### src/rtl/gshare_predictor_state.sv
// gshare_predictor_state: saturating-counter predictor RAM with init sweep.
// Optional gshare indexing when PS_GSHARE_EN is defined; bimodal otherwise.
module gshare_predictor_state #(
   parameter int PS_SIZE   = 8,
   parameter int CTR_WIDTH = 2,
   parameter int GHR_SIZE  = 8
) (
   input  logic                 clk,
   input  logic                 reset,
   input  logic [PS_SIZE-1:0]   fch_addr_nxt,
   input  logic                 fch_predict,
   output logic [CTR_WIDTH-1:0] fch_pred_state,
   output logic                 fch_pred_taken,
   output logic [PS_SIZE-1:0]   fch_ps_addr,
   output logic                 ps_ready,
   input  logic                 wrb_update_bpu,
   input  logic                 wrb_was_pred,
   input  logic [CTR_WIDTH-1:0] wrb_ps_state,
   input  logic [PS_SIZE-1:0]   wrb_ps_addr,
   input  logic                 wrb_direction
);

   localparam int DEPTH = 1 << PS_SIZE;

   localparam logic [CTR_WIDTH-1:0] WEAK_NT =
      CTR_WIDTH'((1 << (CTR_WIDTH - 1)) - 1);
   localparam logic [CTR_WIDTH-1:0] WEAK_T =
      CTR_WIDTH'(1 << (CTR_WIDTH - 1));
   localparam logic [CTR_WIDTH-1:0] MAX =
      CTR_WIDTH'((1 << CTR_WIDTH) - 1);
   localparam logic [CTR_WIDTH-1:0] CTR_ONE  = CTR_WIDTH'(1);
   localparam logic [CTR_WIDTH-1:0] CTR_ZERO = '0;
   localparam logic [PS_SIZE-1:0]   IDX_ONE  = PS_SIZE'(1);
   localparam logic [PS_SIZE-1:0]   IDX_LAST = PS_SIZE'(DEPTH - 1);

   // Reject parameter combinations the counter/history logic cannot honour
   generate
      if (CTR_WIDTH < 2 || CTR_WIDTH > 4) begin : g_bad_ctr
         $error("CTR_WIDTH must be within 2..4");
      end
      if (GHR_SIZE < 1 || GHR_SIZE > PS_SIZE) begin : g_bad_ghr
         $error("GHR_SIZE must be within 1..PS_SIZE");
      end
   endgenerate

   typedef enum logic {
      S_INIT,
      S_READY
   } state_e;

   state_e                 state_q, state_d;
   logic [PS_SIZE-1:0]     sweep_idx_q, sweep_idx_d;
   logic [CTR_WIDTH-1:0]   fch_pred_state_q, fch_pred_state_d;
   logic [PS_SIZE-1:0]     fch_ps_addr_q, fch_ps_addr_d;
   logic                   ps_ready_q, ps_ready_d;

   logic [CTR_WIDTH-1:0]   ram_q [DEPTH];

   logic                   active;
   logic                   upd_en;
   logic                   rd_en;
   logic [CTR_WIDTH-1:0]   upd_data;
   logic [PS_SIZE-1:0]     idx;
   logic [CTR_WIDTH-1:0]   rd_data;
   logic                   wr_en;
   logic [PS_SIZE-1:0]     wr_addr;
   logic [CTR_WIDTH-1:0]   wr_data;

   assign active = (state_q == S_READY);
   assign upd_en = active & wrb_update_bpu;
   assign rd_en  = active & fch_predict;

`ifdef PS_GSHARE_EN
   logic [GHR_SIZE-1:0] ghr_q, ghr_d;

   // Shift resolved outcomes into history; frozen until sweep completes
   always_comb begin
      ghr_d = ghr_q;
      if (upd_en) begin
         ghr_d = GHR_SIZE'({ghr_q, wrb_direction});
      end
   end

   // History register, cleared on reset
   always_ff @(posedge clk) begin
      if (!reset) begin
         ghr_q <= '0;
      end else begin
         ghr_q <= ghr_d;
      end
   end

   // gshare index uses pre-update history
   assign idx = fch_addr_nxt ^ PS_SIZE'(ghr_q);
`else
   // Bimodal index: fetch address used directly
   assign idx = fch_addr_nxt;
`endif

   // New counter value from the resolved branch outcome
   always_comb begin
      upd_data = WEAK_NT;
      if (wrb_was_pred) begin
         if (wrb_direction) begin
            if (wrb_ps_state == MAX) begin
               upd_data = MAX;
            end else begin
               upd_data = wrb_ps_state + CTR_ONE;
            end
         end else begin
            if (wrb_ps_state == CTR_ZERO) begin
               upd_data = CTR_ZERO;
            end else begin
               upd_data = wrb_ps_state - CTR_ONE;
            end
         end
      end else begin
         if (wrb_direction) begin
            upd_data = WEAK_T;
         end else begin
            upd_data = WEAK_NT;
         end
      end
   end

   // Single write port shared by the init sweep and branch updates
   always_comb begin
      wr_en   = 1'b0;
      wr_addr = wrb_ps_addr;
      wr_data = upd_data;
      if (state_q == S_INIT) begin
         wr_en   = reset;
         wr_addr = sweep_idx_q;
         wr_data = WEAK_NT;
      end else begin
         wr_en   = reset & wrb_update_bpu;
         wr_addr = wrb_ps_addr;
         wr_data = upd_data;
      end
   end

   // Counter storage; no reset so it can map onto block RAM
   always_ff @(posedge clk) begin
      if (wr_en) begin
         ram_q[wr_addr] <= wr_data;
      end
   end

   // Read data with forwarding of a same-cycle update to the same entry
   always_comb begin
      rd_data = ram_q[idx];
      if (upd_en && (wrb_ps_addr == idx)) begin
         rd_data = upd_data;
      end
   end

   // Sweep FSM next state and registered lookup results
   always_comb begin
      state_d          = state_q;
      sweep_idx_d      = sweep_idx_q;
      fch_pred_state_d = fch_pred_state_q;
      fch_ps_addr_d    = fch_ps_addr_q;
      unique case (state_q)
         S_INIT: begin
            sweep_idx_d = sweep_idx_q + IDX_ONE;
            if (sweep_idx_q == IDX_LAST) begin
               state_d = S_READY;
            end
         end
         S_READY: begin
            if (rd_en) begin
               fch_pred_state_d = rd_data;
               fch_ps_addr_d    = idx;
            end
         end
         default: begin
            state_d = S_INIT;
         end
      endcase
      ps_ready_d = (state_d == S_READY);
   end

   // State and output registers with synchronous active-low reset
   always_ff @(posedge clk) begin
      if (!reset) begin
         state_q          <= S_INIT;
         sweep_idx_q      <= '0;
         fch_pred_state_q <= WEAK_NT;
         fch_ps_addr_q    <= '0;
         ps_ready_q       <= 1'b0;
      end else begin
         state_q          <= state_d;
         sweep_idx_q      <= sweep_idx_d;
         fch_pred_state_q <= fch_pred_state_d;
         fch_ps_addr_q    <= fch_ps_addr_d;
         ps_ready_q       <= ps_ready_d;
      end
   end

   assign fch_pred_state = fch_pred_state_q;
   assign fch_pred_taken = fch_pred_state_q[CTR_WIDTH-1];
   assign fch_ps_addr    = fch_ps_addr_q;
   assign ps_ready       = ps_ready_q;

endmodule

### config.mk
export PLATFORM = asap7
export DESIGN_NAME = gshare_predictor_state
export DESIGN_NICKNAME = d
export VERILOG_FILES = /design/src/rtl/gshare_predictor_state.sv
export SDC_FILE = /design/constraint.sdc
export NUM_CORES = 1
export LEC_CHECK = 0
export BUFFER_PORTS_ARGS = -buffer_cell BUFx2_ASAP7_75t_R
export CORE_ASPECT_RATIO = 0.9
export CORE_MARGIN = 3
export CORE_UTILIZATION = 35
export CORNER = TC
export DETAILED_ROUTE_END_ITERATION = 6
export GPL_TIMING_DRIVEN = 0
export SYNTH_ARGS = -nofsm -noshare
export SYNTH_HDL_FRONTEND = slang
export SYNTH_SLANG_ARGS = --single-unit
export TNS_END_PERCENT = 30
### constraint.sdc
# times in ps, capacitances in fF
create_clock -name clk -period 410 [get_ports clk]
set_clock_uncertainty 20 [all_clocks]
set_input_delay 41 -clock clk [delete_from_list [all_inputs] [get_ports clk]]
set_output_delay 41 -clock clk [all_outputs]
set_load 0.5 [all_outputs]
==> results of run 1 <==
[flip-flops by register name, summed over array words and instances, names as in the netlist]
name,count
ram_q,512
fch_ps_addr,8
sweep_idx_q,8
fch_pred_state,2
ps_ready,1
[cells by family (layout without fill, tap and decap cells)]
logic type | count (synthesis) | after routing | share of synthesized area, %
AO/OA/AOI/OAI | 1067 | 1067 | 29.2
AND/OR/NAND/NOR | 1078 | 1078 | 23.7
flip-flops | 531 | 531 | 38.5
buffers and inverters | 488 | 606 | 8.12
adder cells (fa/ha/maj) | 1 | 1 | 0.0326
XOR/XNOR | 11 | 11 | 0.439
[metal layers]
layer	part of all wire (%)	GRT usage (%)	vias up
M1	-	-	11100
M2	35	25.0	18600
M3	45	21.8	3166
M4	17	6.42	391
M5	2.8	2.02	31
M6	0.22	0.125	0
M7	0	0	-
[timing repair]
action	CTS	global route
pin swaps	3	3
endpoints found under the setup margin	284	300
hold buffers	23	0
setup buffers	0	5
cloned	2	2
endpoints found under the hold margin	15	0
gates resized for setup	105	40
[stage by stage]
stage,instance area [um^2],cells,util (%)
2_1_floorplan,402,3176,-
3_3_place_gp,413,3502,36.3
3_5_place_dp,413,3502,36.3
4_1_cts,431,3583,37.9
5_1_grt,434,3590,38.1
6_report,434,3590,38.1
[synth_stat cells (48+ instances only)]
| cell | instances | area (um^2) |
|---|---|---|
| AND2x2 | 63 | 5.51 |
| AND3x1 | 66 | 5.77 |
| AO21x1 | 189 | 16.5 |
| AOI21x1 | 146 | 17.0 |
| BUFx2 | 240 | 17.5 |
| BUFx3 | 48 | 4.20 |
| DFFHQNx1 | 531 | 155 |
| INVx1 | 180 | 7.87 |
| NAND2x1 | 321 | 28.1 |
| NOR2x1 | 261 | 22.8 |
| OA211x2 | 196 | 22.9 |
| OA21x2 | 336 | 34.3 |
| OAI21x1 | 129 | 15.0 |
| OR2x2 | 62 | 5.42 |
| OR3x1 | 255 | 22.3 |
[worst paths after layout]
kind	end	slack, ps	cells after the start
setup / recovery	ram_q[19][0]$_DFFE_PP_	-0.5	10
hold / removal	ram_q[204][1]$_DFFE_PP_	8	5
setup reg to reg	ram_q[19][0]$_DFFE_PP_	-0.5	10
hold reg to reg	ram_q[66][1]$_DFFE_PP_	30	1
[power breakdown]
group	internal, mW	leakage (nW)	switching (mW)	total, mW
clock	0.710	22.0	0.592	1.30
combinational	0.115	299	0.181	0.297
sequential	1.55	114	0.00879	1.56
[worst max-delay path, stage by stage (launching register included)]
cell and delay, ps:
DFFHQNx1 54, BUFx6f 23, INVx3 14, AND2x2 26, AO21x2 31, OR3x1 40
OR3x1 34, BUFx3 35, BUFx4 61, NOR2x1 21, AOI21x1 12
[cell type report]
type / count / area (um^2)
multi-input cells: 2157 / 215
plain buffers: 305 / 28.4
fillers: 5553 / 704
clock buffers: 49 / 13.6
well taps: 296 / 8.63
flip-flops and latches: 531 / 155
inverters: 183 / 8.11
repair buffers: 62 / 4.77
clock inverters: 7 / 0.627
==> results by group, run 1 <==
Timing
  • Minimum clock period: 410 ps
  • Slew Limit Fails: 0
  • Fin crit share: 100%
  • Worst-margin pin slew: 149 ps
  • Setup violators final: 1
  • Fin. Hold Viols: 0
  • Worst setup margin: -0.475 ps
  • Max Clk Rate: 2440 MHz
  • Final Hold Slack: 7.92 ps
  • Setup TNS: -0.475 ps
  • Slew Limit Headroom: 53.4%

Placed design
  • I/O Buffers: 30
  • GPL Wtd Cong: 0.660
  • Dpl ws: -33.4 ps
  • Post-DP HPWL: 10.9 mm

Critical path
  • CP Class: register to register
  • Critical Path Sink Type: register
  • WP data required: about 490 ps
  • Startpoint types: register
  • Reg2reg start: ps_ready$_SDFF_PN0_
  • Critical path fanouts, max: 11
  • Crit path arrival time: about 500 ps
  • Critical Path Start: ps_ready$_SDFF_PN0_

Cells and area
  • Most frequent cells in the layout: DFFHQNx1 (531), OA21x2 (336), NAND2x1 (321), NOR2x1 (261), OR3x1 (252)
  • Antenna Cells: 0
  • Area Overhead vs Synth: 7.87%
  • Commonest non-fill, non-tap cell in the layout: DFFHQNx1
  • Ratio of cells with drive above 1 in the final layout: 34.2%
  • Fin nets: between 3,000 and 4,000

Synth
  • Flop and latch count out of synthesis: 531
  • Synth warn: 1
  • Syn avg cell area: 0.127 um^2
  • Sequential fraction of the synthesis area: 38.5%
  • Mapped Nets: around 3,200
  • Post-synth top flop: DFFHQNx1
  • Cells after Synth: 3,176
  • Synth cell types: 38
  • Mapped cell area: 402 um^2
  • Share of flip-flops with an asynchronous set or reset: 0%

Floorplan
  • I/O pins: 36
  • Initial core utilization: 35.3%
  • Core area: roughly 0.0011 mm^2
  • Die Width: 41.7 um
  • DIE HEIGHT: 38.1 um
  • Die area: 0.00159 mm^2
  • Num rows: 118

Route
  • Post-Route WL: around 16 mm
  • Initial DRC count: 761
  • Wl on M2: approximately 5.6 mm
  • Routed wl M4: between 2 and 3 mm
  • Vias: 33,300
  • Avg Vias per Cell: 9.27
  • WL/cell: between 4 and 5 um
  • M3 wire len: 7.13 mm
  • DR pass1 iterations: 4
  • DRC Markers: 0
  • Antenna viol nets, final: 0

Clocking
  • Root Driver: BUFx8
  • Clk slew on worst S/H paths: 19 ps
  • CTS tree: done
  • CTS Buf Count: 30
  • H-tree depth: 1
  • Clock Latency Late Sink: 109 ps
  • CTS max path bufs: 3
  • Sink Count: about 530

Hold path
  • Worst min-delay path category: input port to register
  • Worst min-delay path startpoint: wrb_ps_addr[7]

GRT
  • Aggregate global routing overflow: 0
  • First-pass GRT wire length: approximately 21 mm
  • Vias in the first global route: 26,900
  • Largest net degree at the start of global routing: 24
  • Tot GR Track Use: 11.3%

Power and ir drop
  • Design Power: 3.15 mW
  • Leak pwr: 435 nW
  • Max IR drop VDD: 0.00485 V
  • Pwr per Cell Area: 7280 mW/mm^2

Flow run
  • Max_cap viols: 0

Run status
  • Status: finished, violations left
  • Failing checks: setup timing
Power figures use the tool's default switching activity.
==> run 2, diff against run 1 <==
- BUFFER_PORTS_ARGS: -buffer_cell BUFx2_ASAP7_75t_R -> unset
- DONT_BUFFER_PORTS: unset -> 1
==> results by group, run 2 (same netlist as run 1, synthesis figures left out) <==
Cells and area
  • Most frequent cells in the layout: DFFHQNx1 (531), OA21x2 (336), NAND2x1 (321), NOR2x1 (260), OR3x1 (252) (was DFFHQNx1 (531), OA21x2 (336), NAND2x1 (321), NOR2x1 (261), OR3x1 (252))
  • Fin nets: 3,269 (was 3,294)
  • Ratio of cells with drive above 1 in the final layout: 33.7% (was 34.2%)
  • Commonest non-fill, non-tap cell in the layout: DFFHQNx1 (unchanged)
  • # fillers: 5,495 (was 5,553)
  • Antenna Cells: 0 (unchanged)
  • Largest Register: ram_q (unchanged)
  • Finished Core Util: 37.9% (was 38.1%)
  • Area Overhead vs Synth: 7.22% (was 7.87%)
  • Max FFs per register: 512 (unchanged)

Timing
  • Slew Limit Fails: 0 (unchanged)
  • Fin crit share: 98.3% (was 100%)
  • Setup violators final: 0 (was 1)
  • Minimum clock period: 403 ps (was 410 ps)
  • Unrepaired setup endpoints after global routing: no
  • Max Clk Rate: 2480 MHz (was 2440 MHz)
  • Slew Limit Headroom: 58.2% (was 53.4%)
  • Final Hold Slack: 8.40 ps (was 7.92 ps)
  • Fin. Hold Viols: 0 (unchanged)
  • Worst-margin pin slew: 134 ps (was 149 ps)

GRT
  • Aggregate global routing overflow: 0 (unchanged)
  • Vias in the first global route: 26,200 (was 26,900)
  • First-pass GRT wire length: 20.4 mm (was 20.7 mm)
  • Tot GR Track Use: 11.2% (was 11.3%)
  • Largest net degree at the start of global routing: 24 (unchanged)

Route
  • Post-Route WL: 15.8 mm (was 15.9 mm)
  • Antenna viol nets, final: 0 (unchanged)
  • Avg Vias per Cell: 9.28 (was 9.27)
  • DRC Markers: 0 (unchanged)
  • WL/cell: 4.42 um (was 4.44 um)
  • DR pass1 iterations: 6 (was 4)
  • Vias: 33,100 (was 33,300)
  • Initial DRC count: 970 (was 761)

Power and ir drop
  • Leak pwr: 431 nW (was 435 nW)
  • Pwr per Cell Area: 7190 mW/mm^2 (was 7280 mW/mm^2)
  • Design Power: 3.10 mW (was 3.15 mW)
  • Max IR drop VDD: 0.00337 V (was 0.00485 V)

Clocking
  • Sink Count: 531 (unchanged)
  • Root Driver: BUFx8 (unchanged)
  • CTS Buf Count: 30 (unchanged)
  • CTS max path bufs: 3 (unchanged)
  • Clk slew on worst S/H paths: 18 ps (was 19 ps)
  • Clock Latency Late Sink: 113 ps (was 109 ps)
  • CTS tree: done (unchanged)
  • H-tree depth: 1 (unchanged)

Floorplan
  • Core area: 0.00114 mm^2 (unchanged)
  • Die Width: 41.7 um (unchanged)
  • I/O pins: 36 (unchanged)
  • DIE HEIGHT: 38.1 um (unchanged)
  • Initial core utilization: 35.3% (unchanged)
  • Die area: 0.00159 mm^2 (unchanged)
  • Num rows: 118 (unchanged)

Run status
  • Status: completed (was finished, violations left)

Critical path
  • Family with the most delay on the worst path: simple AND/OR/NAND/NOR gates (was buffers and inverters)
  • WP data required: 486 ps (about the same)
  • Crit path arrival time: 479 ps (was 486 ps)
  • CP Class: register to register (unchanged)
  • CP cell instances: BUFx6f > INVx4 > AND2x2 > AO21x2 > OR3x1 > OR3x1 > BUFx2 > BUFx4f > OR3x1 > OA21x2 (was BUFx6f > INVx3 > AND2x2 > AO21x2 > OR3x1 > OR3x1 > BUFx3 > BUFx4 > NOR2x1 > AOI21x1)
  • Critical path fanouts, max: 10 (was 11)
  • Critical Path Sink Type: register (unchanged)
  • Crit-path slowest cell: DFFHQNx1 (was BUFx4)
  • Cell mode on critical path: OR3x1 (unchanged)
  • CP max stage delay: 55 ps (was 61 ps)
  • Startpoint types: register (unchanged)
  • CP bufs+invs: 4 (unchanged)

Placed design
  • I/O Buffers: 0 (was 30)
  • GPL Wtd Cong: 0.664 (was 0.660)
  • Post-DP HPWL: 10.9 mm (about the same)

Hold path
  • Worst min-delay path category: input port to register (unchanged)

Flow run
  • Max_cap viols: 0 (unchanged)
## run 2: changes by cell type in the layout (fill, tap and decap cells not counted), sizes merged
cell  change
INV       -2
BUF      -23
## run 2: cell type report
class / instances / area, um^2 / share of cell area [%]
repair buffers: 37 / 2.93 / 0.680
clock inverters: 5 / 0.437 / 0.101
flip-flops and latches: 531 / 155 / 35.9
inverters: 183 / 8.12 / 1.88
clock buffers: 51 / 13.1 / 3.04
multi-input cells: 2157 / 215 / 49.8
plain buffers: 305 / 28.3 / 6.57
well taps: 296 / 8.63 / 2.00
## run 2: what timing repair did
| action | 4_1_cts | 5_1_grt |
|---|---|---|
| hold buffers | 29 | 1 |
| setup buffers | 1 | 2 |
| pin swaps | 2 | 2 |
| hold endpoints to repair | 27 | 2 |
| endpoints found under the setup margin | 275 | 322 |
| cloned | 2 | 2 |
| gates resized for setup | 99 | 52 |
## run 2: worst paths after layout
check	endpoint	from	cells past startpoint	slack, ps
max	ram_q[32][1]$_DFFE_PP_	ps_ready$_SDFF_PN0_	10	7
min	ram_q[192][1]$_DFFE_PP_	wrb_ps_addr[4]	7	8
max reg2reg	ram_q[32][1]$_DFFE_PP_	ps_ready$_SDFF_PN0_	10	7
min reg2reg	ram_q[141][1]$_DFFE_PP_	ram_q[141][1]$_DFFE_PP_	1	30
## run 2: per-stage QoR
stage	TNS (ps)	cells	setup WS (ps)	area (um^2)
after floorplan	0	3176	42.7	402
after global placement	-1980	3472	-26.0	411
after detailed placement	-2416	3472	-28.2	411
after CTS	-28.9	3560	-3.83	429
after global routing	0	3565	1.10	431
final	0	3565	6.96	431
## run 2: worst min-delay path, cell delays in order
cell and delay, ps:
NAND2x1 5, OAI21x1 10, INVx2 9, AND4x1 15, BUFx2 29, AND3x1 22, AO21x1 18
## run 2: power by group
| part | total (mW) | internal (mW) | switching, mW |
|---|---|---|---|
| clock network | 1.25 | 0.672 | 0.582 |
| logic | 0.290 | 0.112 | 0.177 |
| registers | 1.56 | 1.55 | 0.00842 |
## run 2: metal layers
layer  part of all wire [%]  track usage [%]  wire, um  vias to the layer above
M1                        -                -         -                    11000
M2                       36             25.3      5660                    18500
M3                       45             21.5      7030                     3159
M4                       16             5.55      2530                      364
M5                      2.8             1.93       437                       41
M6                     0.51            0.453        80                       13
M7                     0.16           0.0944        25                        -
==> run 3, diff against run 2 <==
- GPL_TIMING_DRIVEN: 0 -> unset
==> results by group, run 3 (same netlist as run 1, synthesis figures left out) <==
Floorplan
  • Die Width: 41.7 um (unchanged)
  • Core area: 0.00114 mm^2 (unchanged)
  • I/O pins: 36 (unchanged)
  • Die area: 0.00159 mm^2 (unchanged)
  • DIE HEIGHT: 38.1 um (unchanged)
  • Initial core utilization: 35.3% (unchanged)
  • Num rows: 118 (unchanged)

Clocking
  • Sink Count: 531 (unchanged)
  • Clock Latency Late Sink: 110 ps (was 113 ps)
  • CTS max path bufs: 3 (unchanged)
  • Clk slew on worst S/H paths: 18 ps (about the same)
  • Root Driver: BUFx8 (unchanged)
  • CTS tree: done (unchanged)
  • CTS Buf Count: 29 (was 30)
  • H-tree depth: 1 (unchanged)
  • # Post-CTS Setup Buffers: 0 (was 1)

Critical path
  • Reg2reg start: ps_ready$_SDFF_PN0_ (unchanged)
  • Crit-path slowest cell: OA211x2 (was DFFHQNx1)
  • Critical Path Start: fch_addr_nxt[0] (was ps_ready$_SDFF_PN0_)
  • R2R cell count: 9 (was 10)
  • CP Class: input port to register (was register to register)
  • CP cell instances: BUFx24 > OA211x2 > OR3x1 > AO21x1 > OA211x2 > OA221x2 > OR3x1 > OA221x2 > BUFx2 (was BUFx6f > INVx4 > AND2x2 > AO21x2 > OR3x1 > OR3x1 > BUFx2 > BUFx4f > OR3x1 > OA21x2)
  • CP max stage delay: 113 ps (was 55 ps)
  • Setup slack, reg-to-reg: 3 ps (was 7 ps)
  • Startpoint types: input port (was register)
  • Critical Path Sink Type: register (unchanged)
  • Critical R2R Capture: fch_pred_state[1]$_SDFFE_PN0P_ (was ram_q[32][1]$_DFFE_PP_)
  • Critical path fanouts, max: 101 (was 10)
  • Worst Setup EP: fch_pred_state[1]$_SDFFE_PN0P_ (was ram_q[32][1]$_DFFE_PP_)
  • Crit path arrival time: 506 ps (was 479 ps)
  • WP data required: 481 ps (was 486 ps)

Power and ir drop
  • Max IR drop VDD: 0.00325 V (was 0.00337 V)
  • Pwr per Cell Area: 6940 mW/mm^2 (was 7190 mW/mm^2)
  • Design Power: 2.91 mW (was 3.10 mW)
  • Leak pwr: 412 nW (was 431 nW)

Placed design
  • I/O Buffers: 0 (unchanged)
  • Dpl ws: -37.4 ps (was -28.2 ps)
  • Post-DP HPWL: 6.53 mm (was 10.9 mm)
  • GPL Wtd Cong: 0.580 (was 0.664)

Timing
  • Setup violators final: 1 (was 0)
  • Minimum clock period: 435 ps (was 403 ps)
  • Unrepaired setup endpoints after global routing: yes (was no)
  • Slew Limit Headroom: -0.817% (was 58.2%)
  • Worst-margin pin slew: 323 ps (was 134 ps)
  • Fin. Hold Viols: 0 (unchanged)
  • Fin crit share: 106% (was 98.3%)
  • Max Clk Rate: 2300 MHz (was 2480 MHz)
  • Worst setup margin: -25.2 ps (was 6.96 ps)
  • Slew Limit Fails: 13 (was 0)
  • Final Hold Slack: 4.19 ps (was 8.40 ps)

Cells and area
  • Multi-input gate area: 215 um^2 (about the same)
  • Fin nets: 3,117 (was 3,269)
  • Finished Core Util: 36.8% (was 37.9%)
  • Antenna Cells: 0 (unchanged)
  • Commonest non-fill, non-tap cell in the layout: DFFHQNx1 (unchanged)
  • # fillers: 5,246 (was 5,495)
  • Ratio of cells with drive above 1 in the final layout: 30.4% (was 33.7%)
  • Most frequent cells in the layout: DFFHQNx1 (531), OA21x2 (336), NAND2x1 (321), NOR2x1 (261), OR3x1 (253) (was DFFHQNx1 (531), OA21x2 (336), NAND2x1 (321), NOR2x1 (260), OR3x1 (252))
  • Area Overhead vs Synth: 4.21% (was 7.22%)
  • Largest Register: ram_q (unchanged)
  • Max FFs per register: 512 (unchanged)
  • FF/Latch Area: 155 um^2 (unchanged)

GRT
  • Largest net degree at the start of global routing: 290 (was 24)
  • First-pass GRT wire length: 15.0 mm (was 20.4 mm)
  • Aggregate global routing overflow: 0 (unchanged)
  • Tot GR Track Use: 7.43% (was 11.2%)
  • Vias in the first global route: 24,300 (was 26,200)

Route
  • Routed wl M4: 1.06 mm (was 2.53 mm)
  • DR pass1 iterations: 7 (was 6)
  • Vias: 29,100 (was 33,100)
  • Avg Vias per Cell: 8.52 (was 9.28)
  • Post-Route WL: 10.4 mm (was 15.8 mm)
  • Top layer in use: M5 (was M7)
  • Wl on M2: 4.41 mm (was 5.66 mm)
  • DRC Markers: 0 (unchanged)
  • M3 wire len: 4.74 mm (was 7.03 mm)
  • Antenna viol nets, final: 0 (unchanged)
  • Initial DRC count: 624 (was 970)
  • WL/cell: 3.04 um (was 4.42 um)

Flow run
  • Max_cap viols: 0 (unchanged)

Run status
  • Failing checks: slew limit, setup timing
  • Status: finished, violations left (was completed)

Hold path
  • Worst min-delay path category: input port to register (unchanged)
## run 3: cell types whose count changed in the layout (fill, tap and decap cells not counted), sizes merged
cell,previous run,this run
INV,188,195
BUF,393,232
## run 3: routing by layer
metal  global-route usage [%]  vias up
M2                       19.2    16600
M1                          -    10700
M5                      0.796        0
M7                          0        -
M4                       1.54      110
M6                          0        0
M3                       14.3     1653
## run 3: worst min path at each step
stage | to | start | slack [ps] | cells past startpoint
after floorplan | ram_q[64][1]$_DFFE_PP_ | ram_q[64][1]$_DFFE_PP_ | 29 | 1
after global placement | ram_q[2][1]$_DFFE_PP_ | ram_q[2][1]$_DFFE_PP_ | 30 | 1
after detailed placement | ram_q[188][1]$_DFFE_PP_ | ram_q[188][1]$_DFFE_PP_ | 30 | 1
after CTS | fch_ps_addr[7]$_SDFFE_PN0P_ | fch_predict | 0.1 | 5
after global routing | fch_ps_addr[1]$_SDFFE_PN0P_ | fch_addr_nxt[1] | 1 | 4
final | fch_pred_state[0]$_SDFFE_PN1P_ | fch_addr_nxt[7] | 4 | 4
## run 3: timing repair
action,4_1_cts,5_1_grt
hold buffers,53,4
hold endpoints to repair,36,5
gates resized for setup,0,7
endpoints found under the setup margin,0,14
## run 3: cell type report
type,count,share of cell area (%)
flip-flops and latches,531,37.0
clock inverters,12,0.216
clock buffers,41,2.61
multi-input cells,2157,51.2
well taps,296,2.06
inverters,183,1.94
repair buffers,191,4.99
## run 3: worst max-delay path, delay by kind of cell
kind	cells	cell delay, ps
AND/OR/NAND/NOR	2	62
AO/OA/AOI/OAI	5	239
buffers and inverters	2	59
## run 3: power by group
group | switching (mW) | leakage, nW | total, mW | internal (mW)
Combinational | 0.116 | 280 | 0.223 | 0.106
Sequential | 0.00805 | 114 | 1.56 | 1.55
Clock | 0.559 | 17.9 | 1.13 | 0.570
Total | 0.683 | 412 | 2.91 | 2.22
## run 3: metrics by stage
stage / TNS (ps) / cells / area, um^2
after floorplan: 0 / 3176 / 402
after global placement: -39.8 / 3298 / 401
after detailed placement: -64.6 / 3298 / 401
after CTS: 0 / 3404 / 417
after global routing: -2.50 / 3411 / 419
final: -25.2 / 3411 / 419
